The PDK used here is IHP SG13G2 with a modified .lib file: the timing, capacitance and power values were changed, while the .lef, .gds and wire RC files are unchanged. All results below are for the modified .lib, and differ from what the original PDK gives.

File: config.mk
export PLATFORM = ihp-sg13g2
export DESIGN_NAME = mem_stage_flat
export DESIGN_NICKNAME = d
export VERILOG_FILES = /design/src/rtl/mem_pkg.sv /design/src/rtl/mem_stage_if.sv /design/src/rtl/mem_stage.sv /design/src/flat_wrapper.sv
export VERILOG_INCLUDE_DIRS = /design/src /design/src/rtl
export SDC_FILE = /design/constraint.sdc
export NUM_CORES = 1
export LEC_CHECK = 0
export BUFFER_PORTS_ARGS = -buffer_cell sg13g2_buf_2
export CELL_PAD_IN_SITES_DETAIL_PLACEMENT = 0
export CELL_PAD_IN_SITES_GLOBAL_PLACEMENT = 1
export CORE_ASPECT_RATIO = 1.75
export CORE_MARGIN = 30
export CORE_UTILIZATION = 43
export DETAILED_ROUTE_END_ITERATION = 7
export LIB_FILES = /design/modified/sg13g2_stdcell_typ_1p20V_25C.lib
export PLACE_DENSITY_LB_ADDON = 0.1
export SYNTH_ARGS = -nofsm -noshare
export SYNTH_HDL_FRONTEND = slang
export SYNTH_SLANG_ARGS = --single-unit
File: constraint.sdc
create_clock -name clk -period 2.4 [get_ports clk]
set_input_delay 0.72 -clock clk [delete_from_list [all_inputs] [get_ports clk]]
set_output_delay 0.72 -clock clk [all_outputs]
set_load 0.005 [all_outputs]
File: src/rtl/port_define.sv
// port_define: shared bus-width macros for the memory stage
`ifndef PORT_DEFINE_SV
`define PORT_DEFINE_SV
`define RegBus 31:0
`define RegAddrBus 4:0
`endif

File: src/rtl/mem_pkg.sv
// mem_pkg: state encoding, mem_op codes, defaults and pipeline register layout
`include "port_define.sv"
package mem_pkg;
    typedef enum logic {IDLE, ACCESS} state_e;
    localparam logic [1:0] OP_NONE  = 2'b00;
    localparam logic [1:0] OP_LOAD  = 2'b01;
    localparam logic [1:0] OP_STORE = 2'b10;
    localparam logic [1:0] OP_RSVD  = 2'b11;
    localparam int MAX_WAIT_DEF = 16;
    typedef struct packed {
        logic              dm_req;
        logic              dm_we;
        logic [`RegBus]    dm_addr;
        logic [`RegBus]    dm_wdata;
        logic [`RegAddrBus] lat_addr;
        logic              lat_en;
        logic              wb_valid;
        logic              wb_wreg_en;
        logic [`RegAddrBus] wb_wreg_addr;
        logic [`RegBus]    wb_wdata;
        logic              ovf_exc;
        logic              mem_err;
    } regs_t;
endpackage

File: src/rtl/mem_stage_if.sv
// mem_stage_if: execute, data-memory and writeback signals of the memory stage
`include "port_define.sv"
interface mem_stage_if;
    logic               ex_valid;
    logic [`RegBus]     ex_alu_result;
    logic [`RegBus]     ex_store_data;
    logic [`RegAddrBus] ex_wreg_addr;
    logic               ex_wreg_en;
    logic [1:0]         ex_mem_op;
    logic               ex_overflow;
    logic               ex_ready;
    logic               dm_req;
    logic               dm_we;
    logic [`RegBus]     dm_addr;
    logic [`RegBus]     dm_wdata;
    logic               dm_ack;
    logic [`RegBus]     dm_rdata;
    logic               wb_valid;
    logic               wb_wreg_en;
    logic [`RegAddrBus] wb_wreg_addr;
    logic [`RegBus]     wb_wdata;
    logic               ovf_exc;
    logic               mem_err;
    modport master (
        output ex_valid, ex_alu_result, ex_store_data, ex_wreg_addr, ex_wreg_en, ex_mem_op, ex_overflow,
        output dm_ack, dm_rdata,
        input  ex_ready, dm_req, dm_we, dm_addr, dm_wdata,
        input  wb_valid, wb_wreg_en, wb_wreg_addr, wb_wdata, ovf_exc, mem_err
    );
    modport slave (
        input  ex_valid, ex_alu_result, ex_store_data, ex_wreg_addr, ex_wreg_en, ex_mem_op, ex_overflow,
        input  dm_ack, dm_rdata,
        output ex_ready, dm_req, dm_we, dm_addr, dm_wdata,
        output wb_valid, wb_wreg_en, wb_wreg_addr, wb_wdata, ovf_exc, mem_err
    );
endinterface

File: src/rtl/mem_stage.sv
// mem_stage: pipeline memory stage with aligned load/store, ack timeout and writeback
`include "port_define.sv"
module mem_stage import mem_pkg::*; #(
    parameter int MAX_WAIT = MAX_WAIT_DEF
) (
    input logic        clk,
    input logic        rst,
    mem_stage_if.slave bus
);
    state_e     state_q, state_d;
    logic [7:0] cnt_q, cnt_d;
    regs_t      r_q, r_d;
    logic       is_mem;
    assign is_mem = bus.ex_mem_op == OP_LOAD || bus.ex_mem_op == OP_STORE;
    assign bus.ex_ready     = state_q == IDLE;
    assign bus.dm_req       = r_q.dm_req;
    assign bus.dm_we        = r_q.dm_we;
    assign bus.dm_addr      = r_q.dm_addr;
    assign bus.dm_wdata     = r_q.dm_wdata;
    assign bus.wb_valid     = r_q.wb_valid;
    assign bus.wb_wreg_en   = r_q.wb_wreg_en;
    assign bus.wb_wreg_addr = r_q.wb_wreg_addr;
    assign bus.wb_wdata     = r_q.wb_wdata;
    assign bus.ovf_exc      = r_q.ovf_exc;
    assign bus.mem_err      = r_q.mem_err;
    // state, wait counter and pipeline registers; reset abandons any transfer
    always_ff @(posedge clk or negedge rst) begin
        if (!rst) begin
            state_q <= IDLE;
            cnt_q   <= '0;
            r_q     <= '0;
        end else begin
            state_q <= state_d;
            cnt_q   <= cnt_d;
            r_q     <= r_d;
        end
    end
    // next state: accept in IDLE, wait for ack or timeout in ACCESS; pulses default low
    always_comb begin
        state_d    = state_q;
        cnt_d      = cnt_q;
        r_d        = r_q;
        r_d.wb_valid = 1'b0;
        r_d.ovf_exc  = 1'b0;
        r_d.mem_err  = 1'b0;
        if (state_q == IDLE) begin
            if (bus.ex_valid && !is_mem) begin
                r_d.wb_valid     = 1'b1;
                r_d.wb_wdata     = bus.ex_alu_result;
                r_d.wb_wreg_addr = bus.ex_wreg_addr;
                r_d.wb_wreg_en   = bus.ex_wreg_en && !bus.ex_overflow;
                r_d.ovf_exc      = bus.ex_overflow;
            end else if (bus.ex_valid && bus.ex_alu_result[1:0] == 2'b00) begin
                state_d        = ACCESS;
                cnt_d          = '0;
                r_d.dm_req     = 1'b1;
                r_d.dm_we      = bus.ex_mem_op == OP_STORE;
                r_d.dm_addr    = bus.ex_alu_result;
                r_d.dm_wdata   = bus.ex_store_data;
                r_d.lat_addr   = bus.ex_wreg_addr;
                r_d.lat_en     = bus.ex_wreg_en;
            end else if (bus.ex_valid) begin
                r_d.wb_valid   = 1'b1;
                r_d.wb_wreg_en = 1'b0;
                r_d.mem_err    = 1'b1;
            end
        end else if (bus.dm_ack) begin
            state_d          = IDLE;
            r_d.dm_req       = 1'b0;
            r_d.wb_valid     = 1'b1;
            r_d.wb_wreg_addr = r_q.lat_addr;
            r_d.wb_wreg_en   = !r_q.dm_we && r_q.lat_en;
            r_d.wb_wdata     = r_q.dm_we ? r_q.wb_wdata : bus.dm_rdata;
        end else if (cnt_q == 8'(MAX_WAIT - 1)) begin
            state_d        = IDLE;
            r_d.dm_req     = 1'b0;
            r_d.wb_valid   = 1'b1;
            r_d.wb_wreg_en = 1'b0;
            r_d.mem_err    = 1'b1;
        end else begin
            cnt_d = cnt_q + 8'd1;
        end
    end
endmodule

File: src/flat_wrapper.sv
// flat-port wrapper written by rule: the top's interface ports become plain ports
module mem_stage_flat import mem_pkg::*;
#(
    parameter int MAX_WAIT = MAX_WAIT_DEF
)
  (clk, rst, bus_ex_valid, bus_ex_alu_result, bus_ex_store_data, bus_ex_wreg_addr, bus_ex_wreg_en, bus_ex_mem_op, bus_ex_overflow, bus_dm_ack, bus_dm_rdata, bus_ex_ready, bus_dm_req, bus_dm_we, bus_dm_addr, bus_dm_wdata, bus_wb_valid, bus_wb_wreg_en, bus_wb_wreg_addr, bus_wb_wdata, bus_ovf_exc, bus_mem_err);
  mem_stage_if bus_i ();
  input logic clk;
  input logic rst;
  input wire logic [$bits(bus_i.ex_valid)-1:0] bus_ex_valid;
  input wire logic [$bits(bus_i.ex_alu_result)-1:0] bus_ex_alu_result;
  input wire logic [$bits(bus_i.ex_store_data)-1:0] bus_ex_store_data;
  input wire logic [$bits(bus_i.ex_wreg_addr)-1:0] bus_ex_wreg_addr;
  input wire logic [$bits(bus_i.ex_wreg_en)-1:0] bus_ex_wreg_en;
  input wire logic [$bits(bus_i.ex_mem_op)-1:0] bus_ex_mem_op;
  input wire logic [$bits(bus_i.ex_overflow)-1:0] bus_ex_overflow;
  input wire logic [$bits(bus_i.dm_ack)-1:0] bus_dm_ack;
  input wire logic [$bits(bus_i.dm_rdata)-1:0] bus_dm_rdata;
  output wire logic [$bits(bus_i.ex_ready)-1:0] bus_ex_ready;
  output wire logic [$bits(bus_i.dm_req)-1:0] bus_dm_req;
  output wire logic [$bits(bus_i.dm_we)-1:0] bus_dm_we;
  output wire logic [$bits(bus_i.dm_addr)-1:0] bus_dm_addr;
  output wire logic [$bits(bus_i.dm_wdata)-1:0] bus_dm_wdata;
  output wire logic [$bits(bus_i.wb_valid)-1:0] bus_wb_valid;
  output wire logic [$bits(bus_i.wb_wreg_en)-1:0] bus_wb_wreg_en;
  output wire logic [$bits(bus_i.wb_wreg_addr)-1:0] bus_wb_wreg_addr;
  output wire logic [$bits(bus_i.wb_wdata)-1:0] bus_wb_wdata;
  output wire logic [$bits(bus_i.ovf_exc)-1:0] bus_ovf_exc;
  output wire logic [$bits(bus_i.mem_err)-1:0] bus_mem_err;
  assign bus_i.ex_valid = bus_ex_valid;
  assign bus_i.ex_alu_result = bus_ex_alu_result;
  assign bus_i.ex_store_data = bus_ex_store_data;
  assign bus_i.ex_wreg_addr = bus_ex_wreg_addr;
  assign bus_i.ex_wreg_en = bus_ex_wreg_en;
  assign bus_i.ex_mem_op = bus_ex_mem_op;
  assign bus_i.ex_overflow = bus_ex_overflow;
  assign bus_i.dm_ack = bus_dm_ack;
  assign bus_i.dm_rdata = bus_dm_rdata;
  assign bus_ex_ready = bus_i.ex_ready;
  assign bus_dm_req = bus_i.dm_req;
  assign bus_dm_we = bus_i.dm_we;
  assign bus_dm_addr = bus_i.dm_addr;
  assign bus_dm_wdata = bus_i.dm_wdata;
  assign bus_wb_valid = bus_i.wb_valid;
  assign bus_wb_wreg_en = bus_i.wb_wreg_en;
  assign bus_wb_wreg_addr = bus_i.wb_wreg_addr;
  assign bus_wb_wdata = bus_i.wb_wdata;
  assign bus_ovf_exc = bus_i.ovf_exc;
  assign bus_mem_err = bus_i.mem_err;
  mem_stage #(.MAX_WAIT(MAX_WAIT)) u_core (.clk(clk), .rst(rst), .bus(bus_i));
endmodule
File: ihp-sg13g2_excerpts/config.mk
# Excerpt of ihp-sg13g2/config.mk
# The design's config.mk overrides what is set with ?=.
export DONT_USE_CELLS += \
sg13g2_lgcp_1 \
sg13g2_sighold \
sg13g2_slgcp_1 \
sg13g2_dfrbp_2
export IO_PLACER_V ?= Metal2
export IO_PLACER_H ?= Metal3
export CORE_MARGIN ?= 17.5
export PLACE_DENSITY ?= 0.65
export MIN_ROUTING_LAYER    ?= Metal2
export MAX_ROUTING_LAYER    ?= Metal5
File: ihp-sg13g2_excerpts/tech.lef
# Excerpt of ihp-sg13g2/lef/sg13g2_tech.lef
LAYER Metal2
  TYPE ROUTING ;
  DIRECTION VERTICAL ;
  PITCH 0.48 ;
  WIDTH 0.20 ;
END Metal2
LAYER Metal3
  TYPE ROUTING ;
  DIRECTION HORIZONTAL ;
  PITCH 0.42 ;
  WIDTH 0.20 ;
END Metal3
LAYER Metal4
  TYPE ROUTING ;
  DIRECTION VERTICAL ;
  PITCH 0.48 ;
  WIDTH 0.20 ;
END Metal4
LAYER Metal5
  TYPE ROUTING ;
  DIRECTION HORIZONTAL ;
  PITCH 0.42 ;
  WIDTH 0.20 ;
END Metal5
# Excerpt of ihp-sg13g2/lef/sg13g2_stdcell.lef
SITE CoreSite
  CLASS CORE ;
  SIZE 0.48 BY 3.78 ;
END CoreSite
File: ihp-sg13g2_excerpts/setRC.tcl
# Excerpt of ihp-sg13g2/setRC.tcl
# Resistance in kohm and capacitance in pF, per um of wire. Final timing uses extracted values instead.
set_layer_rc -layer Metal2 -resistance 2.53519E-03 -capacitance 1.69121E-04
set_layer_rc -layer Metal3 -resistance 1.54329E-03 -capacitance 1.82832E-04
set_layer_rc -layer Metal4 -resistance 6.31424E-04 -capacitance 1.66454E-04
set_layer_rc -layer Metal5 -resistance 6.84051E-04 -capacitance 8.57431E-05
set_wire_rc -signal -resistance 2.07259E-03 -capacitance 1.73072E-04
set_wire_rc -clock -resistance 2.48603E-03 -capacitance 1.44812E-04
File: ihp-sg13g2_excerpts/modified/cells.lib
/* modified .lib: these are not the original PDK's values */
/* An excerpt, not the whole library; the values are the modified ones that the flow read. It holds,
   for a selection of cell families, the type with the most instances after synthesis of the first
   run. It also covers part of the worst setup path after synthesis of the first run. Some of that
   path's arcs have their delay table, with only the index points near the path's slews and loads.
   Of an arc's conditions, only those that set its delay on the path are kept. The other tables are
   samples, cut to their first index points. Other cells, attributes and tables are omitted. */
/* /design/modified/sg13g2_stdcell_typ_1p20V_25C.lib (modified) */
library (sg13g2_stdcell_typ_1p20V_25C) {
  delay_model : table_lookup;
  capacitive_load_unit (1,pf);
  leakage_power_unit : "1pW";
  time_unit : "1ns";
  voltage_unit : "1V";
  nom_voltage : 1.2;
  power_lut_template (POWER_7x7ds1) {
    variable_1 : input_transition_time;
    variable_2 : total_output_net_capacitance;
  }
  lu_table_template (TIMING_DELAY_7x7ds1) {
    variable_1 : input_net_transition;
    variable_2 : total_output_net_capacitance;
  }
  power_lut_template (passive_POWER_7x1ds1) {
    variable_1 : input_transition_time;
  }
  cell (sg13g2_a22oi_1) {
    area : 10.8486;
    cell_leakage_power : 101.371;
    pin (Y) {
      direction : "output";
      function : "!((A1*A2)+(B1*B2))";
      max_capacitance : 0.3;
      timing () {
        related_pin : "A1";
        timing_sense : negative_unate;
        timing_type : combinational;
        cell_rise (TIMING_DELAY_7x7ds1) {
          index_1 ("0.0186, 0.0966, 0.174");
          index_2 ("0.001, 0.0234, 0.039");
          values ( \
            "0.0362305, 0.124318, 0.184746", \
            "0.0549588, 0.146634, 0.207311", \
            "0.0660958, 0.165208, 0.226429" \
          );
        }
      }
    }
    pin (A1) {
      direction : "input";
      capacitance : 0.00273118;
      rise_capacitance : 0.0027109;
      fall_capacitance : 0.00275145;
    }
    pin (A2) {
      direction : "input";
      capacitance : 0.00272421;
      rise_capacitance : 0.00276941;
      fall_capacitance : 0.00267901;
    }
    pin (B1) {
      direction : "input";
      capacitance : 0.00267333;
      rise_capacitance : 0.00279404;
      fall_capacitance : 0.00255262;
    }
    pin (B2) {
      direction : "input";
      capacitance : 0.00265354;
      rise_capacitance : 0.00270934;
      fall_capacitance : 0.00259776;
    }
  }
  cell (sg13g2_and2_1) {
    area : 9.072;
    cell_leakage_power : 123.849;
    pin (X) {
      direction : "output";
      function : "(A*B)";
      max_capacitance : 0.3;
      timing () {
        related_pin : "A";
        timing_sense : positive_unate;
        timing_type : combinational;
        cell_rise (TIMING_DELAY_7x7ds1) {
          index_1 ("0.0186, 0.0966, 0.174");
          index_2 ("0.001, 0.0234, 0.039");
          values ( \
            "0.0576788, 0.117521, 0.155543", \
            "0.0856839, 0.146373, 0.184329", \
            "0.104062, 0.16547, 0.203622" \
          );
        }
      }
    }
    pin (A) {
      direction : "input";
      capacitance : 0.00226288;
      rise_capacitance : 0.00226449;
      fall_capacitance : 0.00226126;
    }
    pin (B) {
      direction : "input";
      capacitance : 0.00225715;
      rise_capacitance : 0.00230465;
      fall_capacitance : 0.00220964;
    }
  }
  cell (sg13g2_buf_1) {
    area : 7.2576;
    cell_leakage_power : 100.388;
    pin (X) {
      direction : "output";
      function : "A";
      max_capacitance : 0.3;
      internal_power () {
        related_pin : "A";
        rise_power (POWER_7x7ds1) {
          index_1 ("0.0186, 0.0966");
          index_2 ("0.001, 0.0234");
          values ( \
            "0.00320008, 0.00342968", \
            "0.00304811, 0.0032363" \
          );
        }
      }
    }
    pin (A) {
      direction : "input";
      capacitance : 0.00199178;
      rise_capacitance : 0.0020176;
      fall_capacitance : 0.00196596;
    }
  }
  cell (sg13g2_buf_8) {
    area : 23.5872;
    pin (X) {
      direction : "output";
      function : "A";
      max_capacitance : 2.4;
      timing () {
        related_pin : "A";
        timing_sense : positive_unate;
        timing_type : combinational;
        cell_rise (TIMING_DELAY_7x7ds1) {
          index_1 ("0.174, 0.3294, 0.6408");
          index_2 ("0.001, 0.1872");
          values ( \
            "0.112362, 0.184543", \
            "0.146152, 0.222573", \
            "0.19274, 0.278239" \
          );
        }
      }
    }
    pin (A) {
      direction : "input";
      capacitance : 0.00753789;
      rise_capacitance : 0.00766379;
      fall_capacitance : 0.00741199;
    }
  }
  cell (sg13g2_dfrbpq_1) {
    area : 48.9888;
    cell_leakage_power : 484.99;
    pin (Q) {
      direction : "output";
      function : "IQ";
      max_capacitance : 0.3;
      timing () {
        related_pin : "CLK";
        timing_sense : non_unate;
        timing_type : rising_edge;
        cell_rise (TIMING_DELAY_7x7ds1) {
          index_1 ("0.0186, 0.0966, 0.174");
          index_2 ("0.001, 0.0234");
          values ( \
            "0.14537, 0.206047", \
            "0.180311, 0.241523", \
            "0.204183, 0.265283" \
          );
        }
      }
    }
    pin (CLK) {
      direction : "input";
      capacitance : 0.00254811;
      rise_capacitance : 0.0027318;
      fall_capacitance : 0.00233379;
      internal_power () {
        rise_power (passive_POWER_7x1ds1) {
          index_1 ("0.0186, 0.0966");
          values ( \
            "0.010384, 0.0100209" \
          );
        }
      }
    }
    pin (D) {
      direction : "input";
      capacitance : 0.00130605;
      rise_capacitance : 0.00129677;
      fall_capacitance : 0.00131534;
    }
    pin (RESET_B) {
      direction : "input";
      capacitance : 0.00467973;
      rise_capacitance : 0.00468886;
      fall_capacitance : 0.00467211;
    }
    ff (IQ,IQN) {
      clear : "RESET_B'";
      clocked_on : "CLK";
      next_state : "D";
    }
  }
  cell (sg13g2_inv_1) {
    area : 5.4432;
    cell_leakage_power : 60.4831;
    pin (Y) {
      direction : "output";
      function : "!(A)";
      max_capacitance : 0.3;
      timing () {
        related_pin : "A";
        timing_sense : negative_unate;
        timing_type : combinational;
        cell_rise (TIMING_DELAY_7x7ds1) {
          index_1 ("0.0186, 0.0966");
          index_2 ("0.001, 0.0234");
          values ( \
            "0.0207703, 0.0857459", \
            "0.0402317, 0.128653" \
          );
        }
      }
    }
    pin (A) {
      direction : "input";
      capacitance : 0.00209324;
      rise_capacitance : 0.00213102;
      fall_capacitance : 0.00205547;
    }
  }
  cell (sg13g2_mux2_1) {
    area : 18.144;
    cell_leakage_power : 199.535;
    pin (X) {
      direction : "output";
      function : "(!S*A0)+(S*A1)";
      max_capacitance : 0.3;
      timing () {
        related_pin : "S";
        timing_sense : negative_unate;
        timing_type : combinational;
        when : "(A0 * !A1)";
        cell_fall (TIMING_DELAY_7x7ds1) {
          index_1 ("0.0186, 0.0966, 0.174");
          index_2 ("0.001, 0.0234, 0.039");
          values ( \
            "0.0956388, 0.141232, 0.16616", \
            "0.118674, 0.164218, 0.18923", \
            "0.133354, 0.178816, 0.20393" \
          );
        }
      }
      internal_power () {
        related_pin : "S";
        rise_power (POWER_7x7ds1) {
          index_1 ("0.0186, 0.0966");
          index_2 ("0.001, 0.0234");
          values ( \
            "0.00662604, 0.00690388", \
            "0.00655936, 0.00682311" \
          );
        }
      }
    }
    pin (A0) {
      direction : "input";
      capacitance : 0.00219663;
      rise_capacitance : 0.00223018;
      fall_capacitance : 0.00216308;
    }
    pin (A1) {
      direction : "input";
      capacitance : 0.00227884;
      rise_capacitance : 0.00231225;
      fall_capacitance : 0.00224543;
    }
    pin (S) {
      direction : "input";
      capacitance : 0.00398974;
      rise_capacitance : 0.00402631;
      fall_capacitance : 0.00395318;
    }
  }
  cell (sg13g2_nand3_1) {
    area : 9.072;
    cell_leakage_power : 78.4663;
    pin (Y) {
      direction : "output";
      function : "!(A*B*C)";
      max_capacitance : 0.3;
      timing () {
        related_pin : "A";
        timing_sense : negative_unate;
        timing_type : combinational;
        cell_rise (TIMING_DELAY_7x7ds1) {
          index_1 ("0.0186, 0.0966, 0.174");
          index_2 ("0.001, 0.0234, 0.039");
          values ( \
            "0.019214, 0.0670404, 0.0994695", \
            "0.0369707, 0.099276, 0.132748", \
            "0.0457819, 0.124892, 0.162221" \
          );
        }
      }
    }
    pin (A) {
      direction : "input";
      capacitance : 0.00224622;
      rise_capacitance : 0.00227428;
      fall_capacitance : 0.00221816;
    }
    pin (B) {
      direction : "input";
      capacitance : 0.0023474;
      rise_capacitance : 0.00242963;
      fall_capacitance : 0.00226517;
    }
    pin (C) {
      direction : "input";
      capacitance : 0.00232375;
      rise_capacitance : 0.0024182;
      fall_capacitance : 0.00222931;
    }
  }
  cell (sg13g2_nor2_1) {
    area : 7.2576;
    cell_leakage_power : 63.8511;
    pin (Y) {
      direction : "output";
      function : "!(A+B)";
      max_capacitance : 0.3;
    }
    pin (A) {
      direction : "input";
      capacitance : 0.00328393;
      rise_capacitance : 0.00325315;
      fall_capacitance : 0.00331471;
    }
    pin (B) {
      direction : "input";
      capacitance : 0.00315258;
      rise_capacitance : 0.00323219;
      fall_capacitance : 0.00307297;
    }
  }
  cell (sg13g2_nor4_2) {
    area : 21.7728;
    pin (Y) {
      direction : "output";
      function : "!(A+B+C+D)";
      max_capacitance : 0.6;
      timing () {
        related_pin : "C";
        timing_sense : negative_unate;
        timing_type : combinational;
        cell_rise (TIMING_DELAY_7x7ds1) {
          index_1 ("0.0186, 0.0966, 0.174");
          index_2 ("0.0468, 0.078");
          values ( \
            "0.410487, 0.617062", \
            "0.439744, 0.646944", \
            "0.466947, 0.674415" \
          );
        }
      }
    }
    pin (A) {
      direction : "input";
      capacitance : 0.00621959;
      rise_capacitance : 0.00614774;
      fall_capacitance : 0.00629143;
    }
    pin (B) {
      direction : "input";
      capacitance : 0.00617453;
      rise_capacitance : 0.00615579;
      fall_capacitance : 0.00619326;
    }
    pin (C) {
      direction : "input";
      capacitance : 0.00612582;
      rise_capacitance : 0.00615616;
      fall_capacitance : 0.00609549;
    }
    pin (D) {
      direction : "input";
      capacitance : 0.00597669;
      rise_capacitance : 0.00617617;
      fall_capacitance : 0.0057772;
    }
  }
  cell (sg13g2_o21ai_1) {
    area : 9.072;
    cell_leakage_power : 151.968;
    pin (Y) {
      direction : "output";
      function : "!((A1+A2)*B1)";
      max_capacitance : 0.3;
      timing () {
        related_pin : "A1";
        timing_sense : negative_unate;
        timing_type : combinational;
        cell_rise (TIMING_DELAY_7x7ds1) {
          index_1 ("0.0186, 0.0966, 0.174");
          index_2 ("0.001, 0.0234");
          values ( \
            "0.0675099, 0.225863", \
            "0.0963018, 0.258592", \
            "0.115023, 0.286603" \
          );
        }
      }
    }
    pin (A1) {
      direction : "input";
      capacitance : 0.00289953;
      rise_capacitance : 0.00297919;
      fall_capacitance : 0.00281987;
    }
    pin (A2) {
      direction : "input";
      capacitance : 0.00287292;
      rise_capacitance : 0.00303368;
      fall_capacitance : 0.00271215;
    }
    pin (B1) {
      direction : "input";
      capacitance : 0.00276028;
      rise_capacitance : 0.00283767;
      fall_capacitance : 0.00268289;
    }
  }
  cell (sg13g2_or2_1) {
    area : 9.072;
    cell_leakage_power : 132.129;
    pin (X) {
      direction : "output";
      function : "(A+B)";
      max_capacitance : 0.3;
      timing () {
        related_pin : "A";
        timing_sense : positive_unate;
        timing_type : combinational;
        cell_rise (TIMING_DELAY_7x7ds1) {
          index_1 ("0.0186, 0.0966");
          index_2 ("0.001, 0.0234, 0.039");
          values ( \
            "0.0394567, 0.0856387, 0.116042", \
            "0.0654713, 0.11202, 0.14246" \
          );
        }
      }
    }
    pin (A) {
      direction : "input";
      capacitance : 0.00180219;
      rise_capacitance : 0.00179529;
      fall_capacitance : 0.00180908;
    }
    pin (B) {
      direction : "input";
      capacitance : 0.0016769;
      rise_capacitance : 0.00171474;
      fall_capacitance : 0.00163905;
    }
  }
  cell (sg13g2_xnor2_1) {
    area : 14.5152;
    pin (Y) {
      direction : "output";
      function : "!(A^B)";
      max_capacitance : 0.3;
      timing () {
        related_pin : "A";
        timing_sense : positive_unate;
        timing_type : combinational;
        when : "B";
        cell_fall (TIMING_DELAY_7x7ds1) {
          index_1 ("0.0186, 0.0966, 0.174");
          index_2 ("0.001, 0.0234");
          values ( \
            "0.0783123, 0.184745", \
            "0.117407, 0.224063", \
            "0.143191, 0.250373" \
          );
        }
      }
    }
    pin (A) {
      direction : "input";
      capacitance : 0.00416012;
      rise_capacitance : 0.00418469;
      fall_capacitance : 0.00413556;
    }
    pin (B) {
      direction : "input";
      capacitance : 0.00376535;
      rise_capacitance : 0.00378111;
      fall_capacitance : 0.00374959;
    }
  }
  cell (sg13g2_xor2_1) {
    area : 14.5152;
    cell_leakage_power : 140.461;
    pin (X) {
      direction : "output";
      function : "(A^B)";
      max_capacitance : 0.3;
    }
    pin (A) {
      direction : "input";
      capacitance : 0.0042515;
      rise_capacitance : 0.0043021;
      fall_capacitance : 0.00420089;
    }
    pin (B) {
      direction : "input";
      capacitance : 0.00380035;
      rise_capacitance : 0.00386041;
      fall_capacitance : 0.00374029;
    }
  }
}
(results with the modified .lib)
Word level (Yosys, flattened, before mapping) --
Index checks and enable logic that the tools add are counted.
Cells by class: equal/unequal tests 10, add/sub/neg operators 1, divide/modulo/power cells 0, bitwise logic cells 2, $lt $le $gt $ge 0, reduce and logical (&&, ||, !) cells 18, shifts and indexed selects 0, multipliers 0, multiplexer cells 31
Operator list (count):
- two-way mux 72 bit | 2
- two-way mux 8 bit | 5
- two-way mux 39 bit | 1
- two-way mux 38 bit | 1
- two-way mux 37 bit | 1
- two-way mux 32 bit | 1
- two-way mux 1 bit | 15
- AND reduction 3 bit | 4
- two-way mux 2 bit | 5
- adder 8 x 1 -> 8 bit (second input constant) | 1
- equality test 8 x 4 -> 1 bit (second input constant) | 1
- != test 2 bit (second input constant) | 4
- logical AND 1 bit | 4
- AND reduction 4 bit | 1
- nonzero test 2 bit | 2
- logical NOT 1 bit | 3
- != test 3 x 1 -> 1 bit (second input constant) | 1
- != test 3 bit (second input constant) | 1
- nonzero test 3 bit | 1
- equality test 2 x 1 -> 1 bit (second input constant) | 1
- equality test 2 bit (second input constant) | 1
- logical NOT 2 bit | 1
- != test 2 x 1 -> 1 bit (second input constant) | 1
- NOT 1 bit | 2
- other kinds (2) | 2
Storage, ports and cells: bits in registers 122, memory bits (writable) 0, logic and storage cells 76, memory bits (read-only) 0, memories kept 0, latch bits 0, output and inout bits 108, bits of input ports 109

Longest topological paths before layout --
Gate-level depths: netlist of the first run.
word-level depth 6, mapped depth 7, mapped depth without buffers 4

Least setup slack after synthesis of the first run --
Ideal clock, no wire load.
path type input to register, start point input bus_ex_mem_op[1], end point register u_core.r_q, in the netlist u_core.bus.dm_wdata[10], path slack 711 ps, required time 2290 ps, buffers on the path 1, stages on the path 4, setup time 110 ps, arrival 1579 ps, cells stage by stage xnor2_1 -> nor4_2 -> buf_8 -> mux2_1
On the way: word-level cells in the longest chain between the ends 6, elaborated cells between the ends (all ways) 7, classes of those cells 2 x eq/ne; 1 x bitwise; 4 x reduce/logical
RTL lines:
- start: declaration | RTL line flat_wrapper.sv:15 | input wire logic [$bits(bus_i.ex_mem_op)-1:0] bus_ex_mem_op;
- equality test 2 x 1 -> 1 bit / equality test 2 bit (equally long branches) | RTL line mem_stage.sv:14 | assign is_mem = bus.ex_mem_op == OP_LOAD || bus.ex_mem_op == OP_STORE;
- logical OR 1 bit (*) | RTL line mem_stage.sv:14
- logical NOT 1 bit (*) | RTL line mem_stage.sv:47 | if (bus.ex_valid && !is_mem) begin
- logical AND 1 bit (*) | RTL line mem_stage.sv:47
- NOT 1 bit (no line) (*)
- AND reduction 3 bit (no line) (*)
- end signal: assignment | RTL line mem_stage.sv:35 | r_q <= r_d;
- end: declaration | RTL line mem_stage.sv:12 | regs_t r_q, r_d;
Mark *: on every way between the ends. The rest lies on a longest branch, timed or not. A chain may end at the register's enable or synchronous reset.

Final worst setup path of the first run --
start point input bus_ex_mem_op[1], end point register u_core.r_q, in the netlist u_core.bus.wb_wdata[23]
On the way: word-level cells in the longest chain between the ends 6, elaborated cells between the ends (all ways) 7, classes of those cells 2 x eq/ne; 5 x reduce/logical
RTL lines (RTL line):
- equality test 2 x 1 -> 1 bit / equality test 2 bit (equally long branches) | mem_stage.sv:14
- logical OR 1 bit (*) | mem_stage.sv:14
- logical NOT 1 bit (*) | mem_stage.sv:47
- logical AND 1 bit (*) | mem_stage.sv:47
- nonzero test 2 bit (no line) (*)
- AND reduction 3 bit (no line) (*)
Marks and branches as above.

Cells and area after synthesis of the first run, for the excerpt's cell types --
Cells by type:
- dfrbpq_1 | count 122, area 5976.6 sq um
- buf_1 | count 115, area 834.6 sq um
- mux2_1 | count 67, area 1215.6 sq um
- inv_1 | count 44, area 239.5 sq um
- o21ai_1 | count 39, area 353.8 sq um
- a22oi_1 | count 36, area 390.5 sq um
- nor2_1 | count 14, area 101.6 sq um
- nand3_1 | count 8, area 72.6 sq um
- and2_1 | count 4, area 36.3 sq um
- buf_8 | count 3, area 70.8 sq um
- or2_1 | count 3, area 27.2 sq um
- xor2_1 | count 2, area 29.0 sq um
- nor4_2 | count 1, area 21.8 sq um
- xnor2_1 | count 1, area 14.5 sq um
- other types (16) | count 41, area 440.9 sq um
- all cells | count 500, area 9825.4 sq um

Slew, load and delay along the worst setup path after synthesis of the first run --
Ideal clock, no wire load.
Start of the path: path type input to register, arrival at the input port 0.7200 ns
Arc by arc:
- xnor2_1 | arc A->Y, edges fall->fall, input slew 0.0000 ns, fanout 2, output load 0.0094 pF, cell delay 0.1089 ns, arrival at the output 0.8289 ns
- nor4_2 | arc C->Y, edges fall->rise, input slew 0.0826 ns, fanout 10, output load 0.0495 pF, cell delay 0.4522 ns, arrival at the output 1.2812 ns
- buf_8 | arc A->X, edges rise->rise, input slew 0.5220 ns, fanout 10, output load 0.0403 pF, cell delay 0.1923 ns, arrival at the output 1.4734 ns
- mux2_1 | arc S->X, edges rise->fall, input slew 0.0509 ns, fanout 1, output load 0.0013 pF, cell delay 0.1058 ns, arrival at the output 1.5792 ns
At the end point: arrival 1.5792 ns, required time 2.2902 ns, path slack 0.7110 ns

(results with the modified .lib)
==> key figures, run 1 <==
Setup path
  – Worst EP required: 2.59 ns
  – Crit. End Element: flip-flop
  – CP Launch Point: bus_ex_mem_op[1]
  – R2R Path End: u_core.bus.dm_wdata[8]
  – Most frequent CP cell: buf_1
  – CP Class: in2reg
  – Worst path cell trace: buf_2 > xor2_1 > nor2_2 > or2_1 > buf_1 > buf_1 > o21ai_1
  – Crit path DAT: 1.81 ns
  – Buf/Inv on CP: 3
  – Max stage delay on crit path: 0.30 ns
  – CP top delay family: buffers and inverters
  – Maximum fanout along the worst path: 7
  – Highest-delay cell along the critical path: xor2_1
  – Critical path depth in cells: 7
  – R2r setup slk: 0.99 ns
  – Reg2reg start: u_core.state_q
  – Worst Reg-to-Reg Cells: 7
  – Critical path startpoint category: input pin
  – Crit path to: u_core.bus.wb_wdata[23]

Worst hold path
  – Worst Hold Class: reg2reg

Floorplanning
  – Core Footprint: 0.0224 sq mm
  – Die Wd: 174 um
  – DIE AREA: 0.0453 sq mm
  – IO Count: 217
  – Initial Utilization: 0.439
  – Well tap count: 0
  – Num rows: 52
  – Die height: 260 um

Global routing
  – First-pass GRT wire length: 36.4 mm
  – Largest net degree at the start of global routing: 17
  – Total Routing Usage GR: 0.0749
  – Vias in the first global route: 4533
  – Global route overflow: 0
  – Initial antenna violation count: 0

Power and ir drop
  – Net switching power: 0.00126 W
  – P per Cell Area: 462 mW/mm^2
  – Clock power share: 0.311
  – VDD IR max: 0.0203 V
  – Flop pwr share: 0.569
  – Internal Pwr Total: 0.00466 W
  – Comb power frac: 0.120
  – Leakage: 553 nW
  – Sw frac: 0.213

Clock tree
  – Root buf cell: buf_8
  – # hold bufs at CTS: 0
  – CTS tree: built
  – Num CTS Buffers: 49
  – H-tree depth: 5
  – Clk sinks: 122
  – Max clock buf depth: 3
  – Post-CTS resize count: 0
  – Worst-Skew Late Latency: 0.33 ns
  – Clock transition at path regs: 0.02 ns
  – # Post-CTS Setup Buffers: 0

Yosys
  – Post-Syn Area: 0.00983 sq mm
  – Post-synthesis mux area share: 0.130
  – Most used DFF post-synth: dfrbpq_1
  – Simple-gate portion of the synthesized area: 0.0548
  – Register area share after synthesis: 0.608
  – Compound-Gate Fraction of Synth Area: 0.0824
  – Post-synthesis instance total: 500
  – XOR/XNOR Fraction of Synth Area: 0.00443
  – Ys Warns: 1
  – Cell variety after synth: 30
  – Mapped Avg Cell Area: 19.7 sq um
  – Main combinational cell family by area after synthesis: multiplexers
  – Flip-flop and latch count after synthesis: 122
  – Net Count, Synth: 609

Detailed routing
  – DR DRC count: 0
  – Via count: 4070
  – Metal4 WL post-DR: 399 um
  – Metal2 wire length: 13.2 mm
  – Vias per inst: 5.80
  – Metal3 Routed Length: 11.8 mm
  – First-pass DRT Iterations: 4
  – Wire per inst: 36.1 um
  – Final WL: 25.3 mm
  – Initial DRC Count: 106
  – Post-route ant nets: 0

Cells and area
  – Area Growth Syn to Fin: 30.3%
  – Ant. Diodes: 0
  – Final instance area: 0.0128 sq mm
  – Layout cell share with drive strength beyond 1: 0.403
  – Layout Nets: 807
  – Most common cell after layout, fill and taps aside: buf_2
  – Most frequent cells in the layout: buf_2 (226), dfrbpq_1 (122), mux2_1 (67)
  – # fillers: 1181

Run status
  – Failing checks: fanout limit
  – Outcome: finished, violations left

STA
  – Max-fanout violation count: 1
  – Setup TNS: 0 ns
  – RSZ-0062 raised after global routing: false
  – Fin. max-slew vios: 0
  – Final Skew: 0.00775 ns
  – Hold Violations, Final: 0
  – Fin crit share: 0.674
  – Fmax: 0.618 GHz
  – Min cycle time layout: 1.62 ns
  – Worst Max-Slew Pin Slew: 0.330 ns
  – Final setup viols: 0
  – Relative slew slack: 0.869

Job
  – Max-cap violations: 0

Placed design
  – Total placed instance area: 0.0112 sq mm
  – Placer Congestion: 0.592
  – Detailed Place HPWL: 21.0 mm
  – Port Buffers: 216
cell usage after synthesis (3+ instances only):
cell type | n | share of area
mux2_1 | 67 | 0.12
or2_1 | 3 | 0.0028
nand3_1 | 8 | 0.0074
buf_1 | 115 | 0.085
buf_8 | 3 | 0.0072
nor2_1 | 14 | 0.010
mux2_2 | 3 | 0.0061
buf_2 | 4 | 0.0037
nor3_1 | 9 | 0.0083
nand2b_1 | 4 | 0.0037
a221oi_1 | 3 | 0.0044
nor2b_1 | 3 | 0.0028
nand2_1 | 5 | 0.0037
inv_1 | 44 | 0.024
a22oi_1 | 36 | 0.040
o21ai_1 | 39 | 0.036
and2_1 | 4 | 0.0037
dfrbpq_1 | 122 | 0.61
power by group through the flow:
| stage | clock network, W | registers [W] | logic [W] |
|---|---|---|---|
| global route | 0.00197 | 0.00341 | 0.000806 |
| floorplan | 0 | 0.00331 | 0.000411 |
| finish | 0.00184 | 0.00336 | 0.000712 |
| CTS | 0.00186 | 0.00337 | 0.000732 |
| global placement | 0 | 0.00337 | 0.000721 |
| detailed placement | 0 | 0.00338 | 0.000731 |
layer usage:
layer   part of all wire  vias up  GRT usage
Metal1                 -     2097          -
Metal2              0.52     1923      0.184
Metal3              0.46       50      0.122
Metal4             0.016        0          0
Metal5                 0        -          0
through the flow:
step           setup slack [ns]  instances  hold slack (ns)   util  power [W]
6_report                  0.781        702            0.246  0.573    0.00592
5_1_grt                   0.687        702            0.252  0.573    0.00618
4_1_cts                   0.794        702            0.247  0.573    0.00596
3_5_place_dp              0.457        647            0.240  0.503    0.00411
3_3_place_gp              0.487        647            0.238  0.503    0.00409
2_1_floorplan             0.711        500            0.228      -    0.00372
sequential cells by signal (all words and copies together) (netlist names), 5 cells and up:
| signal | count |
|---|---|
| u_core.r_q | 6 |
| u_core.bus.wb_wreg_addr | 5 |
| u_core.bus.dm_addr | 32 |
| u_core.cnt_q | 8 |
| u_core.bus.wb_wdata | 32 |
| u_core.bus.dm_wdata | 32 |
how the worst min path moves through the flow:
stage                            end                   from  cells past startpoint  slack [ns]
2_1_floorplan  u_core.bus.dm_addr[0]  u_core.bus.dm_addr[0]                      1        0.23
3_3_place_gp   u_core.bus.dm_addr[1]  u_core.bus.dm_addr[1]                      1        0.24
5_1_grt        u_core.bus.dm_addr[0]  u_core.bus.dm_addr[0]                      1        0.25
3_5_place_dp   u_core.bus.dm_addr[0]  u_core.bus.dm_addr[0]                      1        0.24
6_report       u_core.bus.dm_addr[0]  u_core.bus.dm_addr[0]                      1        0.25
4_1_cts        u_core.bus.dm_addr[1]  u_core.bus.dm_addr[1]                      1        0.25
worst register-to-register path: stages, from the launching register on:
cell and delay (ns):
dfrbpq_1 0.19, buf_1 0.14, nand2b_1 0.10, buf_1 0.13, nor4_2 0.21, buf_2 0.19, buf_1 0.20, mux2_1 0.14
cell type report:
type	instances	area [sq um]	share of cell area
multi-input cells	212	2670	0.208
inverters	44	240	0.0187
repair buffers	269	2360	0.184
clock buffers	55	1560	0.122
flip-flops and latches	122	5980	0.467
kinds of logic after synthesis:
logic type | after synthesis
multiplexers | 70
flip-flops | 122
XOR/XNOR | 3
AO/OA/AOI/OAI | 80
AND/OR/NAND/NOR | 59
buffers and inverters | 166
Power figures use the tool's default switching activity.
==> run 2, diff against run 1 <==
CORE_UTILIZATION = 40   (was 43)
clock period = 1.5 ns   (was 2.4 ns; I/O delays follow)
(results with the modified .lib)
==> key figures, run 2 (synthesized netlist as in run 1, its figures left out) <==
Clock tree
  – Clk sinks: 122
  – # Post-CTS Setup Buffers: 0
  – Clock transition at path regs: 0.02 ns
  – CTS tree: built
  – Post-CTS resize count: 0
  – Max clock buf depth: 3
  – Num CTS Buffers: 49
  – Root buf cell: buf_8
  – # hold bufs at CTS: 0
  – H-tree depth: 5
  – Worst-Skew Late Latency: 0.33 ns

Power and ir drop
  – Leakage: 626 nW
  – VDD IR max: 0.0139 V
  – P per Cell Area: 727 mW/mm^2

Global routing
  – Vias in the first global route: 4497
  – Metal4 usage in global routing: 0
  – Largest net degree at the start of global routing: 17
  – Global route overflow: 0
  – Total Routing Usage GR: 0.0696
  – Metal3 Usage GRT: 0.116
  – Metal2 global-route usage: 0.167
  – Global-route layer with the greatest usage: Metal2
  – First-pass GRT wire length: 35.7 mm
  – Initial antenna violation count: 0

Cells and area
  – Area Growth Syn to Fin: 32.6%
  – Area used by multi-input combinational logic: 0.00267 sq mm
  – Fin util: 0.541
  – Ant. Diodes: 0
  – Layout cell share with drive strength beyond 1: 0.422
  – # fillers: 1313
  – Finished Layout Cells: 713
  – Sequential cell area: 0.00598 sq mm
  – Layout Nets: 818
  – Final instance area: 0.0130 sq mm
  – Most frequent cells in the layout: buf_2 (235), dfrbpq_1 (122), mux2_1 (67)
  – Most common cell after layout, fill and taps aside: buf_2

Detailed routing
  – First-pass DRT Iterations: 4
  – DR DRC count: 0
  – Final WL: 25.0 mm
  – Post-route ant nets: 0
  – Wire per inst: 35.0 um
  – Initial DRC Count: 141
  – Vias per inst: 5.64
  – Via count: 4023

Floorplanning
  – Die height: 267 um
  – Initial Utilization: 0.408
  – DIE AREA: 0.0477 sq mm
  – Well tap count: 0
  – Die Wd: 178 um
  – Num rows: 54
  – Core Footprint: 0.0241 sq mm
  – IO Count: 217

STA
  – Min cycle time layout: 1.12 ns
  – RSZ-0062 raised after global routing: false
  – Worst Max-Slew Pin Slew: 0.236 ns
  – Fin. max-slew vios: 0
  – Final setup viols: 0
  – Fmax: 0.895 GHz
  – Fin crit share: 0.745
  – Max-fanout violation count: 1
  – Relative slew slack: 0.906
  – Hold Violations, Final: 0
  – Final Skew: 0.0105 ns
  – Setup TNS: 0 ns

Setup path
  – Critical path startpoint category: input pin
  – Reg2reg start: u_core.state_q
  – CP Class: in2reg
  – Worst EP required: 1.70 ns
  – Maximum fanout along the worst path: 8
  – Crit. End Element: flip-flop
  – R2R Path End: u_core.bus.wb_wdata[1]
  – R2r setup slk: 0.43 ns
  – Crit path DAT: 1.31 ns
  – Worst Reg-to-Reg Cells: 6

Placed design
  – Total placed instance area: 0.0115 sq mm
  – Placer Congestion: 0.573
  – Placed cells: 658
  – Detailed Place HPWL: 20.4 mm
  – Port Buffers: 216

Worst hold path
  – Worst Hold Class: reg2reg
  – Hold Startpoint: u_core.bus.dm_addr[1]
  – Hold depth: 1
  – Hold endpoint: u_core.bus.dm_addr[1]

Run status
  – Failing checks: fanout limit
  – Outcome: finished, violations left

Job
  – Max-cap violations: 0
==> run 2: cell count changes in the layout (fill, tap and decap cells not counted), sizes merged <==
cell  before  now
buf      324  335
==> run 2: worst max-delay path by stage <==
stage	startpoint	endpoint	slack, ns	cells after the start
3_3_place_gp	bus_ex_mem_op[1]	u_core.bus.dm_wdata[9]	0.07	6
4_1_cts	bus_ex_mem_op[1]	u_core.bus.wb_wdata[26]	0.40	7
2_1_floorplan	bus_ex_mem_op[1]	u_core.bus.dm_wdata[10]	0.08	4
3_5_place_dp	bus_ex_mem_op[1]	u_core.bus.wb_wdata[26]	0.06	7
6_report	bus_ex_mem_op[1]	u_core.bus.wb_wdata[1]	0.38	7
5_1_grt	bus_ex_mem_op[1]	u_core.bus.wb_wdata[1]	0.32	7
==> run 2: worst max-delay path, stage by stage <==
cell	delay, ns
buf_2	0.06
xor2_1	0.15
nor2_2	0.12
buf_1	0.20
buf_1	0.21
a22oi_1	0.07
o21ai_1	0.05
==> run 2: power by group <==
group          internal (W)  total (W)  switching, W
logic              0.000537    0.00115      0.000608
registers           0.00513    0.00538      0.000249
clock network       0.00180    0.00295       0.00114
==> run 2: routing by layer <==
metal,routed length (um),vias up
Metal5,0,-
Metal4,243,0
Metal3,11900,46
Metal2,12800,1860
Metal1,-,2117
==> run 2: per-stage QoR <==
step / total power (W) / worst slack [ns] / hold slack [ns]
after floorplan: 0.00596 / 0.0810 / 0.228
after global placement: 0.00656 / 0.0685 / 0.240
after detailed placement: 0.00659 / 0.0643 / 0.244
after CTS: 0.00957 / 0.400 / 0.251
after global routing: 0.00991 / 0.324 / 0.227
final: 0.00947 / 0.383 / 0.249
==> run 2: layout make-up <==
type | instances | area share
sequential | 122 | 0.459
multi-input combinational | 212 | 0.205
timing repair buffer | 280 | 0.198
clock buffer | 55 | 0.120
inverter | 44 | 0.0184
==> run 3, diff against run 2 <==
ABC_AREA = 1   (was default)
CORE_UTILIZATION = 36   (was 40)
clock period = 0.9 ns   (was 1.5 ns; I/O delays follow)
(results with the modified .lib)
==> key figures, run 3 <==
Clock tree
  – Num CTS Buffers: 49
  – Root buf cell: buf_8
  – Clk sinks: 122
  – H-tree depth: 5
  – Worst-Skew Late Latency: 0.33 ns
  – Clock transition at path regs: 0.02 ns
  – CTS tree: built
  – Max clock buf depth: 3
  – # hold bufs at CTS: 0

Floorplanning
  – Core Footprint: 0.0285 sq mm
  – Die Wd: 188 um
  – DIE AREA: 0.0535 sq mm
  – Well tap count: 0
  – Initial Utilization: 0.363
  – Num rows: 59
  – IO Count: 217
  – Die height: 284 um

Setup path
  – Crit path DAT: 0.67 ns
  – Critical path startpoint category: flip-flop
  – Max stage delay on crit path: 0.19 ns
  – Maximum fanout along the worst path: 3
  – Reg2reg start: u_core.state_q
  – Highest-delay cell along the critical path: dfrbpq_2
  – Buf/Inv on CP: 3
  – CP top delay family: flip-flops
  – CP Class: reg2out
  – R2r setup slk: 0.04 ns
  – Worst path cell trace: inv_8 > buf_16 > buf_8
  – CP Launch Point: u_core.state_q
  – R2R Path End: u_core.bus.dm_wdata[20]
  – Worst EP required: 0.63 ns
  – Worst Reg-to-Reg Cells: 8
  – Crit. End Element: output pin
  – Critical path depth in cells: 3
  – Crit path to: bus_ex_ready

Placed design
  – Dpl ws: -0.452 ns
  – Detailed Place HPWL: 22.0 mm
  – Port Buffers: 216
  – Placer Congestion: 0.582

Job
  – Max-cap violations: 0

Yosys
  – Mapped Avg Cell Area: 18.6 sq um
  – Post-synth top cells: nand2_1 (123), dfrbpq_1 (122), buf_1 (101)
  – Post-Syn Area: 0.0103 sq mm
  – Flip-flop and latch count after synthesis: 122
  – Cell with the most instances after synthesis: nand2_1
  – Ys Warns: 1
  – Register area share after synthesis: 0.578
  – Post-synthesis instance total: 557
  – Net Count, Synth: 666
  – Largest area contributor in the netlist: dfrbpq_1
  – Cell variety after synth: 22
  – Synth top area share: 0.578
  – Most used DFF post-synth: dfrbpq_1
  – Top cells by area, synth: dfrbpq_1 (58%), mux2_1 (12%), nand2_1 (8.6%), buf_1 (7.1%), nand3_1 (4.0%)

STA
  – Worst Max-Slew Pin Slew: 0.180 ns
  – Hold Slack: 0.0926 ns
  – Relative slew slack: 0.928
  – Min cycle time layout: 0.943 ns
  – Fmax: 1.06 GHz
  – Final Skew: 0.00656 ns
  – Setup TNS: -0.0429 ns
  – Fin. max-slew vios: 0
  – Fin crit share: 1.05
  – Max-fanout violation count: 1
  – Hold Violations, Final: 0
  – RSZ-0062 raised after global routing: true
  – Final setup margin: -0.0429 ns
  – Final setup viols: 1

Cells and area
  – Area Growth Syn to Fin: 35.1%
  – Layout cell share with drive strength beyond 1: 0.445
  – Ant. Diodes: 0
  – Layout Nets: 896
  – Most frequent cells in the layout: buf_2 (234), nand2_1 (123), dfrbpq_1 (110)
  – Most common cell after layout, fill and taps aside: buf_2
  – Fin util: 0.491

Global routing
  – Global route overflow: 0
  – First-pass GRT wire length: 38.3 mm
  – Initial antenna violation count: 0
  – Largest net degree at the start of global routing: 17
  – Vias in the first global route: 4680
  – Total Routing Usage GR: 0.0672

Power and ir drop
  – Leakage: 795 nW
  – Final total power: 0.0152 W
  – P per Cell Area: 1090 mW/mm^2
  – Sw frac: 0.208
  – Comb power frac: 0.117
  – Internal Pwr Total: 0.0121 W
  – Clock power share: 0.325
  – Net switching power: 0.00317 W
  – VDD IR max: 0.0133 V
  – Flop pwr share: 0.558

Detailed routing
  – Metal3 Routed Length: 12.7 mm
  – Final WL: 27.1 mm
  – Post-route ant nets: 0
  – Initial DRC Count: 147
  – DR DRC count: 0
  – Metal4 WL post-DR: 289 um
  – First-pass DRT Iterations: 4
  – Metal2 wire length: 14.1 mm
  – Vias per inst: 5.39
  – Wire per inst: 34.3 um
  – Via count: 4262

Worst hold path
  – Worst Hold Class: in2reg

Run status
  – Failing checks: fanout limit, setup timing
  – Outcome: finished, violations left
run 3: cell types whose count changed after synthesis, sizes merged, moves of 8 or more:
cell / previous run / this run
a21oi: 1 / 9
nand2: 5 / 133
a22oi: 36 / 2
inv: 44 / 29
o21ai: 39 / 7
nor3: 10 / 0
nand3: 8 / 46
nor2: 15 / 3
run 3: cell families after synthesis:
kind of cell | after synthesis | share of synthesized area
simple gates | 197 | 0.155
mux | 68 | 0.119
compound gates | 18 | 0.0161
buf+inv | 152 | 0.132
flops | 122 | 0.578
run 3: power groups by stage:
stage	logic (W)	clock network, W	registers, W
floorplan	0.000974	0	0.00839
global placement	0.00175	0	0.00850
detailed placement	0.00177	0	0.00852
CTS	0.00180	0.00507	0.00849
global route	0.00202	0.00535	0.00859
finish	0.00178	0.00496	0.00850
run 3: worst min path at each step:
stage,from,to,cells after the start
6_report,bus_ex_overflow,u_core.bus.ovf_exc,3
5_1_grt,bus_ex_store_data[25],u_core.bus.dm_wdata[25],2
4_1_cts,bus_ex_store_data[21],u_core.bus.dm_wdata[21],2
3_5_place_dp,u_core.cnt_q[7],u_core.cnt_q[7],2
3_3_place_gp,u_core.cnt_q[7],u_core.cnt_q[7],2
2_1_floorplan,u_core.cnt_q[7],u_core.cnt_q[7],2
run 3: stage by stage:
step	cells	instance area [sq um]
6_report	791	14000
5_1_grt	791	14000
3_5_place_dp	730	12100
2_1_floorplan	557	10300
4_1_cts	787	13700
3_3_place_gp	729	12100
run 3: final cells by class:
class / instances / area [sq um]
Inverter: 29 / 191
Sequential cell: 122 / 6000
Clock buffer: 55 / 1560
Timing Repair Buffer: 302 / 3220
Fill cell: 1657 / 14500
Multi-Input combinational cell: 283 / 3010
run 3: tightest hold or removal path, stage by stage:
cell     delay [ns]
buf_2          0.06
nand2_1        0.03
inv_1          0.02
run 3: layer usage:
layer	global-route usage	vias up	share of wire
Metal1	-	2282	-
Metal2	0.162	1946	0.52
Metal3	0.111	34	0.47
Metal4	0.00133	0	0.011
Metal5	0	-	0
run 3: timing repair:
item,4_1_cts,5_1_grt
resized for setup,10,27
setup buffers,2,4
endpoints found under the setup margin,38,53
pin swaps,0,1
